**src/rtl/cdb_pkg.sv**
```systemverilog
// Shared CDB definitions: default tag/value widths and the broadcast message
// layout used by the arbiter, issuer and reservation stations.
package cdb_pkg;

    localparam int TAG_W   = 4;
    localparam int DATA_W  = 8;
    localparam int ROBID_W = 8;

    typedef struct packed {
        logic [TAG_W-1:0]   tag;
        logic [DATA_W-1:0]  val;
        logic [ROBID_W-1:0] robid;
    } cdb_msg_t;

    function automatic int wrap_inc(input int idx, input int n);
        return (idx + 1 >= n) ? 0 : idx + 1;
    endfunction

endpackage

```
**src/rtl/cdb_arbiter_if.sv**
```systemverilog
// Functional-unit result handshake and registered CDB broadcast bundle.
// The FUs drive the master side, the arbiter sits on the slave side.
interface cdb_arbiter_if #(
    parameter int FU_COUNT = 8,
    parameter int TAG_W    = cdb_pkg::TAG_W,
    parameter int DATA_W   = cdb_pkg::DATA_W
);
    import cdb_pkg::*;

    logic [FU_COUNT-1:0]                   fu_done_valid;
    logic [FU_COUNT-1:0][TAG_W-1:0]        fu_done_tag;
    logic [FU_COUNT-1:0][DATA_W-1:0]       fu_done_val;
    logic [FU_COUNT-1:0][ROBID_W-1:0]      fu_done_robid;
    logic [FU_COUNT-1:0]                   fu_done_ready;
    logic [FU_COUNT-1:0]                   fus_busy;
    logic                                  cdbtransmit;
    logic [TAG_W-1:0]                      cdbid;
    logic [DATA_W-1:0]                     cdbval;
    logic [ROBID_W-1:0]                    cdbrobid;

    modport master (
        output fu_done_valid, fu_done_tag, fu_done_val, fu_done_robid,
        input  fu_done_ready, fus_busy, cdbtransmit, cdbid, cdbval, cdbrobid
    );

    modport slave (
        input  fu_done_valid, fu_done_tag, fu_done_val, fu_done_robid,
        output fu_done_ready, fus_busy, cdbtransmit, cdbid, cdbval, cdbrobid
    );

endinterface

```
**src/rtl/cdb_arbiter_rr_arbiter.sv**
```systemverilog
// Round-robin selector: first set request at or above ptr, wrapping to 0.
module rr_arbiter #(
    parameter int N     = 8,
    parameter int IDX_W = 3
) (
    input  logic [N-1:0]     req,
    input  logic [IDX_W-1:0] ptr,
    output logic [N-1:0]     grant,
    output logic [IDX_W-1:0] winner,
    output logic             any
);

    int idx;

    always_comb begin
        grant  = '0;
        winner = '0;
        any    = 1'b0;
        idx    = 0;
        for (int k = 0; k < N; k++) begin
            idx = int'(ptr) + k;
            if (idx >= N) idx = idx - N;
            if (!any && req[idx]) begin
                any        = 1'b1;
                grant[idx] = 1'b1;
                winner     = IDX_W'(idx);
            end
        end
    end

endmodule

```
**src/rtl/cdb_arbiter.sv**
```systemverilog
// Common data bus arbiter: one holding slot per FU, round-robin broadcast.
// Optional macro CDB_BYPASS_EN lets an empty-slot FU win and broadcast directly.
module cdb_arbiter #(
    parameter int FU_COUNT = 8,
    parameter int TAG_W    = cdb_pkg::TAG_W,
    parameter int DATA_W   = cdb_pkg::DATA_W
) (
    input  logic           clk,
    input  logic           rst,
    input  logic           flush,
    cdb_arbiter_if.slave   bus
);
    import cdb_pkg::*;

    localparam int PTR_W = (FU_COUNT > 1) ? $clog2(FU_COUNT) : 1;

    logic [FU_COUNT-1:0]              slot_valid;
    logic [FU_COUNT-1:0][TAG_W-1:0]   slot_tag;
    logic [FU_COUNT-1:0][DATA_W-1:0]  slot_val;
    logic [FU_COUNT-1:0][ROBID_W-1:0] slot_robid;
    logic [PTR_W-1:0]                 rr_ptr;

    logic [FU_COUNT-1:0] req;
    logic [FU_COUNT-1:0] grant;
    logic [FU_COUNT-1:0] handshake;
    logic [PTR_W-1:0]    winner;
    logic                grant_any;

    logic [TAG_W-1:0]    win_tag;
    logic [DATA_W-1:0]   win_val;
    logic [ROBID_W-1:0]  win_robid;

    logic                cdb_tx_q;
    logic [TAG_W-1:0]    cdb_tag_q;
    logic [DATA_W-1:0]   cdb_val_q;
    logic [ROBID_W-1:0]  cdb_robid_q;

`ifdef CDB_BYPASS_EN
    assign req = slot_valid | bus.fu_done_valid;
`else
    assign req = slot_valid;
`endif

    rr_arbiter #(.N(FU_COUNT), .IDX_W(PTR_W)) u_rr (
        .req    (req),
        .ptr    (rr_ptr),
        .grant  (grant),
        .winner (winner),
        .any    (grant_any)
    );

    // A slot that wins this cycle is free again, so its FU may hand over the next result.
    assign bus.fu_done_ready = (rst || flush) ? '0 : (~slot_valid | grant);
    assign bus.fus_busy      = slot_valid;
    assign handshake         = bus.fu_done_valid & bus.fu_done_ready;

    assign bus.cdbtransmit = cdb_tx_q;
    assign bus.cdbid       = cdb_tag_q;
    assign bus.cdbval      = cdb_val_q;
    assign bus.cdbrobid    = cdb_robid_q;

    always_comb begin
        win_tag   = slot_tag[winner];
        win_val   = slot_val[winner];
        win_robid = slot_robid[winner];
`ifdef CDB_BYPASS_EN
        if (!slot_valid[winner]) begin
            win_tag   = bus.fu_done_tag[winner];
            win_val   = bus.fu_done_val[winner];
            win_robid = bus.fu_done_robid[winner];
        end
`endif
    end

    always_ff @(posedge clk) begin
        if (rst) begin
            slot_valid  <= '0;
            rr_ptr      <= '0;
            cdb_tx_q    <= 1'b0;
            cdb_tag_q   <= '0;
            cdb_val_q   <= '0;
            cdb_robid_q <= '0;
        end else if (flush) begin
            slot_valid <= '0;
            cdb_tx_q   <= 1'b0;
        end else begin
            cdb_tx_q <= grant_any;
            if (grant_any) begin
                cdb_tag_q   <= win_tag;
                cdb_val_q   <= win_val;
                cdb_robid_q <= win_robid;
                rr_ptr      <= PTR_W'(wrap_inc(int'(winner), FU_COUNT));
            end
            // A bypassed winner (granted with an empty slot) goes straight out and is not stored.
            for (int i = 0; i < FU_COUNT; i++) begin
                if (handshake[i] && !(grant[i] && !slot_valid[i])) begin
                    slot_valid[i] <= 1'b1;
                    slot_tag[i]   <= bus.fu_done_tag[i];
                    slot_val[i]   <= bus.fu_done_val[i];
                    slot_robid[i] <= bus.fu_done_robid[i];
                end else if (grant[i]) begin
                    slot_valid[i] <= 1'b0;
                end
            end
        end
    end

endmodule

```
**src/flat_wrapper.sv**
```systemverilog
// flat-port wrapper written by rule: the top's interface ports become plain ports
module cdb_arbiter_flat import cdb_pkg::*;
#(
    parameter int FU_COUNT = 8,
    parameter int TAG_W    = cdb_pkg::TAG_W,
    parameter int DATA_W   = cdb_pkg::DATA_W
)
  (clk, rst, flush, bus_fu_done_valid, bus_fu_done_tag, bus_fu_done_val, bus_fu_done_robid, bus_fu_done_ready, bus_fus_busy, bus_cdbtransmit, bus_cdbid, bus_cdbval, bus_cdbrobid);
  cdb_arbiter_if #(.FU_COUNT(FU_COUNT), .TAG_W(TAG_W), .DATA_W(DATA_W)) bus_i ();
  input  logic clk;
  input  logic rst;
  input  logic flush;
  input wire logic [$bits(bus_i.fu_done_valid)-1:0] bus_fu_done_valid;
  input wire logic [$bits(bus_i.fu_done_tag)-1:0] bus_fu_done_tag;
  input wire logic [$bits(bus_i.fu_done_val)-1:0] bus_fu_done_val;
  input wire logic [$bits(bus_i.fu_done_robid)-1:0] bus_fu_done_robid;
  output wire logic [$bits(bus_i.fu_done_ready)-1:0] bus_fu_done_ready;
  output wire logic [$bits(bus_i.fus_busy)-1:0] bus_fus_busy;
  output wire logic [$bits(bus_i.cdbtransmit)-1:0] bus_cdbtransmit;
  output wire logic [$bits(bus_i.cdbid)-1:0] bus_cdbid;
  output wire logic [$bits(bus_i.cdbval)-1:0] bus_cdbval;
  output wire logic [$bits(bus_i.cdbrobid)-1:0] bus_cdbrobid;
  assign bus_i.fu_done_valid = bus_fu_done_valid;
  assign bus_i.fu_done_tag = bus_fu_done_tag;
  assign bus_i.fu_done_val = bus_fu_done_val;
  assign bus_i.fu_done_robid = bus_fu_done_robid;
  assign bus_fu_done_ready = bus_i.fu_done_ready;
  assign bus_fus_busy = bus_i.fus_busy;
  assign bus_cdbtransmit = bus_i.cdbtransmit;
  assign bus_cdbid = bus_i.cdbid;
  assign bus_cdbval = bus_i.cdbval;
  assign bus_cdbrobid = bus_i.cdbrobid;
  cdb_arbiter #(.FU_COUNT(FU_COUNT), .TAG_W(TAG_W), .DATA_W(DATA_W)) u_core (.clk(clk), .rst(rst), .flush(flush), .bus(bus_i));
endmodule
```
**config.mk**
```make
export PLATFORM = ihp-sg13g2
export DESIGN_NAME = cdb_arbiter_flat
export DESIGN_NICKNAME = d
export VERILOG_FILES = /design/src/rtl/cdb_pkg.sv /design/src/rtl/cdb_arbiter_if.sv /design/src/rtl/cdb_arbiter_rr_arbiter.sv /design/src/rtl/cdb_arbiter.sv /design/src/flat_wrapper.sv
export SDC_FILE = /design/constraint.sdc
export NUM_CORES = 1
export LEC_CHECK = 0
export BUFFER_PORTS_ARGS = -buffer_cell sg13g2_buf_2
export CORE_ASPECT_RATIO = 0.5
export CORE_MARGIN = 20
export CORE_UTILIZATION = 30
export CTS_CLUSTER_SIZE = 7
export DETAILED_ROUTE_END_ITERATION = 12
export GPL_TIMING_DRIVEN = 0
export HOLD_SLACK_MARGIN = 0.12
export PLACE_DENSITY = 0.47
export SETUP_SLACK_MARGIN = 0.15
export SLEW_MARGIN = 5
export SYNTH_ARGS = -nofsm -noshare
export SYNTH_HDL_FRONTEND = slang
export SYNTH_HIERARCHICAL = 1
export SYNTH_SLANG_ARGS = --single-unit
```
**constraint.sdc**
```tcl
create_clock -name clk -period 3.9 [get_ports clk]
set_input_delay 0.39 -clock clk [delete_from_list [all_inputs] [get_ports clk]]
set_output_delay 0.39 -clock clk [all_outputs]
set_load 0.02 [all_outputs]
```
==> reports/metrics.cfg, run 1 <==
[status]
status = complete, but fails checks
violations = max-fanout violations

[power_and_ir_drop]
power.total_mw = 11.0
peakVddDrop_v = 0.00887
p_leak_nw = 2350
power_density_mw_per_mm2 = 451

[critical_path]
cp-startpoint = u_core/rr_ptr[0]
crit_type = flip-flop to flip-flop
critPathTopFamily = buffers and inverters
worstPathMaxFanout = 8
crit_chain = buf_8 > buf_16 > buf_2 > buf_2 > buf_1 > buf_1 > buf_1 > nand2_1 > o21ai_1 > a22oi_1 > nor3_1 > a221oi_1 > nand2_1 > buf_2 > buf_1 > buf_2 > buf_2 > mux4_1 > nand2_1 > a221oi_1
crit_path_top_delay_cell = mux4_1
crit_arrival_ps = 3570
crit_path_end_kind = flip-flop
reg2regPathDepth = 20
crit_end = u_core/bus.cdbval[1]
r2r-end = u_core/bus.cdbval[1]
crit_required_ps = 4050
reg2reg_slack_ps = 480
crit_path_frequent_cell = buf_2
crit_buf_inv = 11
cpPeakStageDelay_ps = 280
crit_path_start_kind = flip-flop
cp_num_cells = 20
reg2reg_from = u_core/rr_ptr[0]

[detailed_routing]
routed_via_density = 5.71
vias = 8067
wl_per_cell_um = 35.8
final_antenna_net_count = 0
post-route-drc-count = 0
drt_iter0_markers = 421
drt-pass1-iter-count = 4
wirelength_um = 50600

[cells_and_area]
final_common_cell = buf_2
seq_area_mm2 = 0.00941
layout-drive-gt1-share_pct = 20.7
fin_nets = 1586
fillerInstances = 3666
area.growth.synth_to_final_pct = 32.7
stdcell_area_mm2 = 0.0243
multi_input_area_mm2 = 0.00801
layout_common_cells = 214 x buf_2, 192 x dfrbpq_1, 192 x tiehi, 174 x mux2_1, 103 x buf_1
antenna-diode-count = 0

[clock_tree]
cts_resized = 0
cts_max_level = 5
cts_setup_buffers = 0
cts.sinks = 192
cts_made_buffers = 49
clkTransAtPathRegs_ps = 20
cts_max_path_buffers = 3
worstSkewPairLatency_ps = 300
cts_tree = done
cts-root-buf = buf_16
cts_hold_buffers = 0

[die]
fp.dieH_um = 215
io_pins = 208
die_w_um = 389
initial_core_util_pct = 30.8
dieArea_mm2 = 0.0836
taps = 0
core_area_mm2 = 0.0594
rows = 45

[logic_synthesis]
yosys_warnings = 5
synthDistinctLibCells = 34
synth_cells = 899
yosys-top-cells-area = dfrbpq_1 51%, mux2_1 17%, mux4_1 6.5%
yosysSeqAreaShare_pct = 51.4
synth-simple-area-share_pct = 12.1
synth_top_cell_area_share_pct = 51.4
dominantRegCellSynth = dfrbpq_1
synth-compound-area-share_pct = 7.64
synth.avg_cell_area_um2 = 20.4
synthMuxAreaShare_pct = 23.8
ys_seq_elements = 192
synth_xor_area_share_pct = 0.159
syn_area_mm2 = 0.0183
synth_top_area_cell = dfrbpq_1
synth_comb_area_leader = multiplexers

[timing]
worst_slew_pin_slew_ps = 423
period_minus_slack_ps = 3420
finalHoldViolCount = 0
timing.hold.ws_ps = 255
layout_setup_ws_ps = 483
grt_setup_unrepaired = false
clock_skew_ps = 16.6
drv_fanout = 1
max_freq_mhz = 293
drv_slew = 0
setup_viol = 0
fin_tns_setup_ps = 0
period_share_pct = 87.6
relSlewSlack_pct = 83.1

[placed_design]
dpl.hpwl_um = 41800
dpl_cell_area_mm2 = 0.0220
portBuffers = 206
gp_congestion = 0.503
dpl_worst_slack_ps = 174

[global_routing]
antenna_found_initial = 0
grt_usage_pct = 7.79
grt_pass1_wl_um = 71400
grt_pass1_vias = 8726
gr-total-overflow = 0
grt_max_degree = 17

[worst_hold_path]
hold_class = primary input to flip-flop

[job]
cap_violations = 0

==> worst min path at each step <==
stage                      startpoint  depth (start not counted)                endpoint
6_report                          rst                          2  u_core/bus.cdbrobid[7]
5_1_grt                           rst                          2  u_core/bus.cdbrobid[7]
4_1_cts           bus_fu_done_tag[12]                          2     u_core/slot_tag[12]
3_5_place_dp   u_core/bus.cdbrobid[7]                          2  u_core/bus.cdbrobid[7]
3_3_place_gp   u_core/bus.cdbrobid[7]                          2  u_core/bus.cdbrobid[7]
2_1_floorplan        u_core/rr_ptr[1]                          2        u_core/rr_ptr[1]
==> cells in the mapped netlist (all sizes together) (3+ instances only) <==
| cell | count |
|---|---|
| a21oi | 73 |
| a21o | 3 |
| nor2b | 6 |
| buf | 65 |
| a22oi | 6 |
| a221oi | 25 |
| nand3 | 26 |
| o21ai | 28 |
| nand2b | 56 |
| nor4 | 7 |
| nand4 | 3 |
| nor3 | 28 |
| nor2 | 26 |
| mux2 | 175 |
| nand2 | 92 |
| mux4 | 31 |
| or2 | 11 |
| dfrbpq | 192 |
| inv | 37 |
==> area by class of cell <==
class	count	area share (%)
Clock buffer	49	9.16
Sequential cell	192	38.7
Multi-Input combinational cell	604	33.0
Buffer	65	2.80
Tie cell	192	5.74
Timing Repair Buffer	274	9.75
Inverter	37	0.830
==> per-layer routing <==
layer	vias up	track usage [%]	routed length, um
Metal5	-	0	15
Metal4	2	0.114	1070
Metal3	156	12.2	21300
Metal1	4246	-	-
Metal2	3663	19.8	28200
==> registers in the layout (all words and copies together) (netlist names), 3 cells and up <==
signal               cells
u_core/slot_val         64
u_core/bus.fus_busy      8
u_core/rr_ptr            3
u_core/slot_robid       64
u_core/bus.cdbid         4
u_core/bus.cdbrobid      8
u_core/slot_tag         32
u_core/bus.cdbval        8
==> logic make-up after synthesis <==
family / count (synthesis)
muxes: 206
DFF: 192
xor gates and xnor gates: 2
and+or+nand+nor: 261
AOI/OAI and AO/OA: 135
buffers and inverters: 102
other: 1
==> metrics by stage <==
stage / utilization [%] / cells
4_1_cts: 40.9 / 1413
3_5_place_dp: 37.1 / 1364
3_3_place_gp: 36.3 / 1296
5_1_grt: 40.9 / 1413
6_report: 40.9 / 1413
2_1_floorplan: - / 1090
==> worst reg2reg max path: stages (launching register included) <==
cell and delay, ps:
dfrbpq_1 200, buf_8 100, buf_16 70, buf_2 180, buf_2 140, buf_1 220
buf_1 180, buf_1 230, nand2_1 120, o21ai_1 110, a22oi_1 80, nor3_1 100
a221oi_1 60, nand2_1 150, buf_2 140, buf_1 210, buf_2 190, buf_2 260
mux4_1 280, nand2_1 120, a221oi_1 150
==> where the power goes <==
group	internal (mW)	switching, mW
Clock	1.82	0.721
Sequential	3.86	0.309
Combinational	1.96	2.28
Note: power is estimated with default switching activity, not from simulation.
==> run 2, diff against run 1 <==
clock period = 4.1 ns   (was 3.9 ns; I/O delays follow)
==> run 2 against run 1 <==
  * The run still ends with max-fanout violations unresolved
  * Total power decreased by 4.9%
  * Cell count unchanged
  * Die area unchanged
  * Combinational power decreased by 5.0%
  * Fmax decreased by 4.0%
  * Critical path depth unchanged
  * Clock-buffer cell count unchanged
  * Register-to-register slack improved by 60 ps
  * Highest routed layer unchanged
==> reports/metrics.cfg, run 2 (synthesis results as in run 1) <==
[die]
rows = 45  ; unchanged
core_area_mm2 = 0.0594  ; unchanged
taps = 0  ; unchanged
initial_core_util_pct = 30.8  ; unchanged
die_w_um = 389  ; unchanged
io_pins = 208  ; unchanged
dieArea_mm2 = 0.0836  ; unchanged
fp.dieH_um = 215  ; unchanged

[clock_tree]
cts_max_path_buffers = 3  ; unchanged
worstSkewPairLatency_ps = 300  ; about the same
cts_max_level = 5  ; unchanged
cts.sinks = 192  ; unchanged
cts-root-buf = buf_16
cts_setup_buffers = 0  ; unchanged
clkTransAtPathRegs_ps = 20  ; about the same
cts_hold_buffers = 0  ; unchanged
cts_tree = done
cts_made_buffers = 49  ; unchanged

[critical_path]
crit_path_start_kind = flip-flop
cp-startpoint = u_core/rr_ptr[0]
crit_path_end_kind = flip-flop
reg2reg_from = u_core/rr_ptr[0]
worstPathMaxFanout = 8  ; unchanged
crit_type = flip-flop to flip-flop
crit_required_ps = 4250  ; +200 ps
crit_arrival_ps = 3710  ; +140 ps

[timing]
relSlewSlack_pct = 83.1  ; unchanged
period_minus_slack_ps = 3560  ; +143 ps
clock_skew_ps = 16.6  ; unchanged
drv_fanout = 1  ; unchanged
max_freq_mhz = 281  ; -4.0%
worst_slew_pin_slew_ps = 423  ; unchanged
setup_viol = 0  ; unchanged
drv_slew = 0  ; unchanged
grt_setup_unrepaired = false
period_share_pct = 86.8  ; -0.79 points
finalHoldViolCount = 0  ; unchanged
fin_tns_setup_ps = 0  ; unchanged

[global_routing]
antenna_found_initial = 0  ; unchanged
gr-total-overflow = 0  ; unchanged
grt_usage_pct = 7.79  ; unchanged
grt_pass1_wl_um = 71400  ; unchanged
grt_pass1_vias = 8726  ; unchanged
grt_max_degree = 17  ; unchanged

[cells_and_area]
largestRegisters = u_core/slot_robid (64), u_core/slot_val (64), u_core/slot_tag (32)
fillerInstances = 3667  ; +0.027%
final_util_pct = 40.9  ; about the same
layout-drive-gt1-share_pct = 20.7  ; -0.071 points
antenna-diode-count = 0  ; unchanged
final_common_cell = buf_2
fin_nets = 1586  ; unchanged
area.growth.synth_to_final_pct = 32.6  ; about the same
layout_common_cells = 213 x buf_2, 192 x dfrbpq_1, 192 x tiehi, 174 x mux2_1, 104 x buf_1

[power_and_ir_drop]
p_leak_nw = 2350  ; about the same
peakVddDrop_v = 0.00844  ; -4.9%
power_density_mw_per_mm2 = 429  ; -4.9%

[placed_design]
dpl.hpwl_um = 41800  ; unchanged
portBuffers = 206  ; unchanged
gp_congestion = 0.503  ; unchanged

[status]
violations = max-fanout violations
status = complete, but fails checks

[worst_hold_path]
hold_class = primary input to flip-flop
hp-start = rst

[detailed_routing]
vias = 8062  ; -0.062%
routed_via_density = 5.71  ; about the same
drt-pass1-iter-count = 4  ; unchanged
wirelength_um = 50600  ; about the same
drt_iter0_markers = 421  ; unchanged
final_antenna_net_count = 0  ; unchanged
wl_per_cell_um = 35.8  ; about the same
post-route-drc-count = 0  ; unchanged

[job]
cap_violations = 0  ; unchanged

-- run 2: changes by cell type in the layout (fill, tap and decap cells not counted) --
cell and delta:
buf_1 +1, buf_2 -1
-- run 2: metrics by stage --
step	power [mW]	cells	instance area (um2)	worst slack (ps)	hold slack [ps]
6_report	10.4	1413	24300	540	275
5_1_grt	11.0	1413	24300	225	197
3_5_place_dp	8.06	1364	22000	374	297
2_1_floorplan	6.56	1090	19700	1930	292
3_3_place_gp	7.77	1296	21600	1130	293
4_1_cts	10.5	1413	24300	380	260
-- run 2: where the power goes --
part / total (mW) / switching, mW / internal, mW
logic: 4.03 / 2.17 / 1.87
clock network: 2.42 / 0.686 / 1.73
registers: 3.97 / 0.294 / 3.67
-- run 2: what timing repair did --
action	4_1_cts	5_1_grt
resized for setup	0	2
endpoints found under the hold margin	0	0
endpoints found under the setup margin	0	8
-- run 2: final timing paths --
path	to	slack, ps	cells after the start
max reg2reg	u_core/bus.cdbval[1]	540	20
min reg2reg	u_core/bus.cdbrobid[7]	300	2
max	u_core/bus.cdbval[1]	540	20
min	u_core/bus.cdbrobid[7]	280	2
-- run 2: worst max-delay path: stages (launching register included) --
cell	delay [ps]
dfrbpq_1	200
buf_8	100
buf_16	70
buf_1	280
buf_2	180
buf_1	230
buf_1	170
buf_1	230
nand2_1	120
o21ai_1	110
a22oi_1	80
nor3_1	100
a221oi_1	60
nand2_1	150
buf_2	130
buf_1	210
buf_2	190
buf_2	250
mux4_1	280
nand2_1	120
a221oi_1	150
-- run 2: per-layer routing --
layer	vias up	share of wire (%)	wire [um]	track usage (%)
Metal5	-	0.030	15	0
Metal4	2	2.1	1060	0.114
Metal2	3660	56	28200	19.8
Metal1	4246	-	-	-
Metal3	154	42	21300	12.2
-- run 2: area by class of cell --
cell class                 instances  area, um2  share of cell area, %
clock buffer                      49       2220                   9.16
sequential                       192       9410                   38.7
inverter                          37        201                  0.830
timing repair buffer             274       2370                   9.75
buffer                            65        680                   2.80
multi-input combinational        604       8010                   33.0
tie                              192       1390                   5.74
==> run 3, diff against run 2 <==
ABC_AREA = 1   (was unset)
PLACE_DENSITY = 0.46   (was 0.47)
==> run 3 against run 2 <==
  * The flow still finishes with violations (max-fanout violations)
  * Non-clock buffer count is 24 higher
  * Cell count rose by 39%
  * Global-route usage fell by 0.11 points
  * Final area is 6.7% higher
  * First-iteration DRC count shrank 27%
  * Via count up 20%
  * Die area increased by 7.3%
  * Highest routed layer is now Metal4
==> reports/metrics.cfg, run 3 <==
[logic_synthesis]
synth_most_common_cell = nand2_1
ys_seq_elements = 192  ; unchanged
yosys-top-cells-area = dfrbpq_1 47%, nand2_1 12%, a21oi_1 6.8%
syn_area_mm2 = 0.0199  ; +8.6%
netlist_top_cells_count = 341 x nand2_1, 194 x inv_1, 192 x dfrbpq_1, 167 x nor2_1, 149 x a21oi_1
synth_top_area_cell = dfrbpq_1
yosysSeqAreaShare_pct = 47.3  ; -4.1 points
synth_top_cell_area_share_pct = 47.3  ; -4.1 points
yosys_warnings = 5  ; unchanged
dominantRegCellSynth = dfrbpq_1
synth_cells = 1449  ; +61%
synth.avg_cell_area_um2 = 13.7  ; -33%
synthDistinctLibCells = 29  ; -15%

[detailed_routing]
wl_metal2_um = 30100  ; +6.6%
drt-pass1-iter-count = 4  ; unchanged
wl_metal4_um = 848  ; -20%
wirelength_um = 53400  ; +5.4%
final_antenna_net_count = 0  ; unchanged
vias = 9711  ; +20%
routed_via_density = 4.93  ; -14%
wl_metal3_um = 22400  ; +5.2%
wl_per_cell_um = 27.1  ; -24%
post-route-drc-count = 0  ; unchanged
drt_iter0_markers = 309  ; -27%

[global_routing]
gr-total-overflow = 0  ; unchanged
grt_usage_pct = 7.69  ; -0.11 points
grt_max_degree = 17  ; unchanged
antenna_found_initial = 0  ; unchanged
grt_pass1_vias = 10300  ; +18%
grt_pass1_wl_um = 76600  ; +7.3%

[status]
violations = max-fanout violations
status = complete, but fails checks

[placed_design]
dpl_worst_slack_ps = 633  ; +260 ps
portBuffers = 207  ; +0.49%
gp_congestion = 0.493  ; -2.2%
dpl.hpwl_um = 45000  ; +7.5%

[clock_tree]
cts_max_path_buffers = 3  ; unchanged
cts.sinks = 192  ; unchanged
cts_hold_buffers = 0  ; unchanged
clkTransAtPathRegs_ps = 20  ; about the same
cts_tree = done
cts_max_level = 5  ; unchanged
cts_made_buffers = 49  ; unchanged
cts_setup_buffers = 0  ; unchanged
cts-root-buf = buf_16
cts_resized = 0  ; unchanged
worstSkewPairLatency_ps = 300  ; about the same

[die]
dieArea_mm2 = 0.0897  ; +7.3%
die_w_um = 404  ; +3.8%
rows = 47  ; +4.4%
initial_core_util_pct = 30.8  ; -0.080 points
fp.dieH_um = 222  ; +3.4%
io_pins = 208  ; unchanged
core_area_mm2 = 0.0646  ; +8.9%
taps = 0  ; unchanged

[critical_path]
worstPathMaxFanout = 8  ; unchanged
crit_required_ps = 4270  ; +20 ps
crit_path_start_kind = flip-flop
crit_type = flip-flop to flip-flop
critPathTopFamily = buffers and inverters
crit_path_end_kind = flip-flop
crit_arrival_ps = 3630  ; -80 ps
cpPeakStageDelay_ps = 300  ; +20 ps
crit_path_frequent_cell = buf_1
crit_path_top_delay_cell = dfrbpq_1
crit_buf_inv = 14  ; +3

[timing]
fin_tns_setup_ps = 0  ; unchanged
drv_fanout = 1  ; unchanged
setup_viol = 0  ; unchanged
max_freq_mhz = 289  ; +2.9%
clock_skew_ps = 5.44  ; -11.2 ps
layout_setup_ws_ps = 642  ; +102 ps
drv_slew = 0  ; unchanged
relSlewSlack_pct = 82.7  ; -0.45 points
grt_setup_unrepaired = false
finalHoldViolCount = 0  ; unchanged
period_minus_slack_ps = 3460  ; -102 ps
period_share_pct = 84.3  ; -2.5 points
worst_slew_pin_slew_ps = 435  ; +11.2 ps

[job]
cap_violations = 0  ; unchanged

[cells_and_area]
antenna-diode-count = 0  ; unchanged
layout_common_cells = 341 x nand2_1, 226 x buf_2, 194 x inv_1, 192 x dfrbpq_1, 192 x tiehi
layout-drive-gt1-share_pct = 18.9  ; -1.8 points
largestRegisters = u_core/slot_robid (64), u_core/slot_val (64), u_core/slot_tag (32)
fin_nets = 2142  ; +35%
final_common_cell = nand2_1
area.growth.synth_to_final_pct = 30.3

[worst_hold_path]
hold_class = flip-flop to flip-flop

-- run 3: changes by cell type in the layout (fill, tap and decap cells not counted), sizes merged, moves of 12 or more --
cell    delta
a21oi     +76
nand3     +48
mux2     -175
nor3      -13
nand2b    -12
inv      +165
nor2b     +33
a221oi    -25
buf       +24
mux4      -31
nor2     +163
nand2    +256
o21ai     +73
-- run 3: path summary, 6_finish.rpt --
path | slack [ps] | cells after the start | to | startpoint
setup / recovery | 640 | 26 | u_core/bus.cdbval[6] | u_core/rr_ptr[0]
hold / removal | 280 | 2 | u_core/slot_robid[4] | u_core/slot_robid[4]
setup reg to reg | 640 | 26 | u_core/bus.cdbval[6] | u_core/rr_ptr[0]
hold reg to reg | 280 | 2 | u_core/slot_robid[4] | u_core/slot_robid[4]
-- run 3: area by class of cell --
class                   count  area, um2
plain buffers              83       1300
clock buffers              49       2220
fillers                  4213      38700
inverters                 202       1130
multi-input cells         971       8030
flip-flops and latches    192       9410
tie cells                 192       1390
repair buffers            280       2410
-- run 3: per-stage QoR --
stage | instance area (um2) | utilization (%) | instances | hold WS [ps]
finish | 25900 | 40.1 | 1969 | 282
global route | 25900 | 40.1 | 1969 | 250
CTS | 25900 | 40.1 | 1969 | 245
detailed placement | 23700 | 36.6 | 1920 | 279
global placement | 23100 | 35.8 | 1847 | 277
floorplan | 21300 | - | 1640 | 264
-- run 3: logic make-up after synthesis --
kind of cell	count (synthesis)	synth area share (%)
AND/OR/NAND/NOR	714	28.5
AO/OA/AOI/OAI	252	11.5
flip-flops	192	47.3
XOR/XNOR	5	0.365
buffers and inverters	285	12.2
other	1	0.0365
-- run 3: routing by layer --
metal / up-vias / GRT usage [%] / share of wire [%]
Metal5: - / 0 / 0
Metal4: 0 / 0 / 1.6
Metal3: 85 / 12.1 / 42
Metal2: 4125 / 19.5 / 56
Metal1: 5501 / - / -
-- run 3: worst min-delay path, stage by stage, from the launching register on --
cell	delay, ps
dfrbpq_1	170
nand2_1	40
o21ai_1	40
Power of run 3 is not shown: default switching activity piles up to over one toggle a cycle in this logic, so the estimate is an artifact.
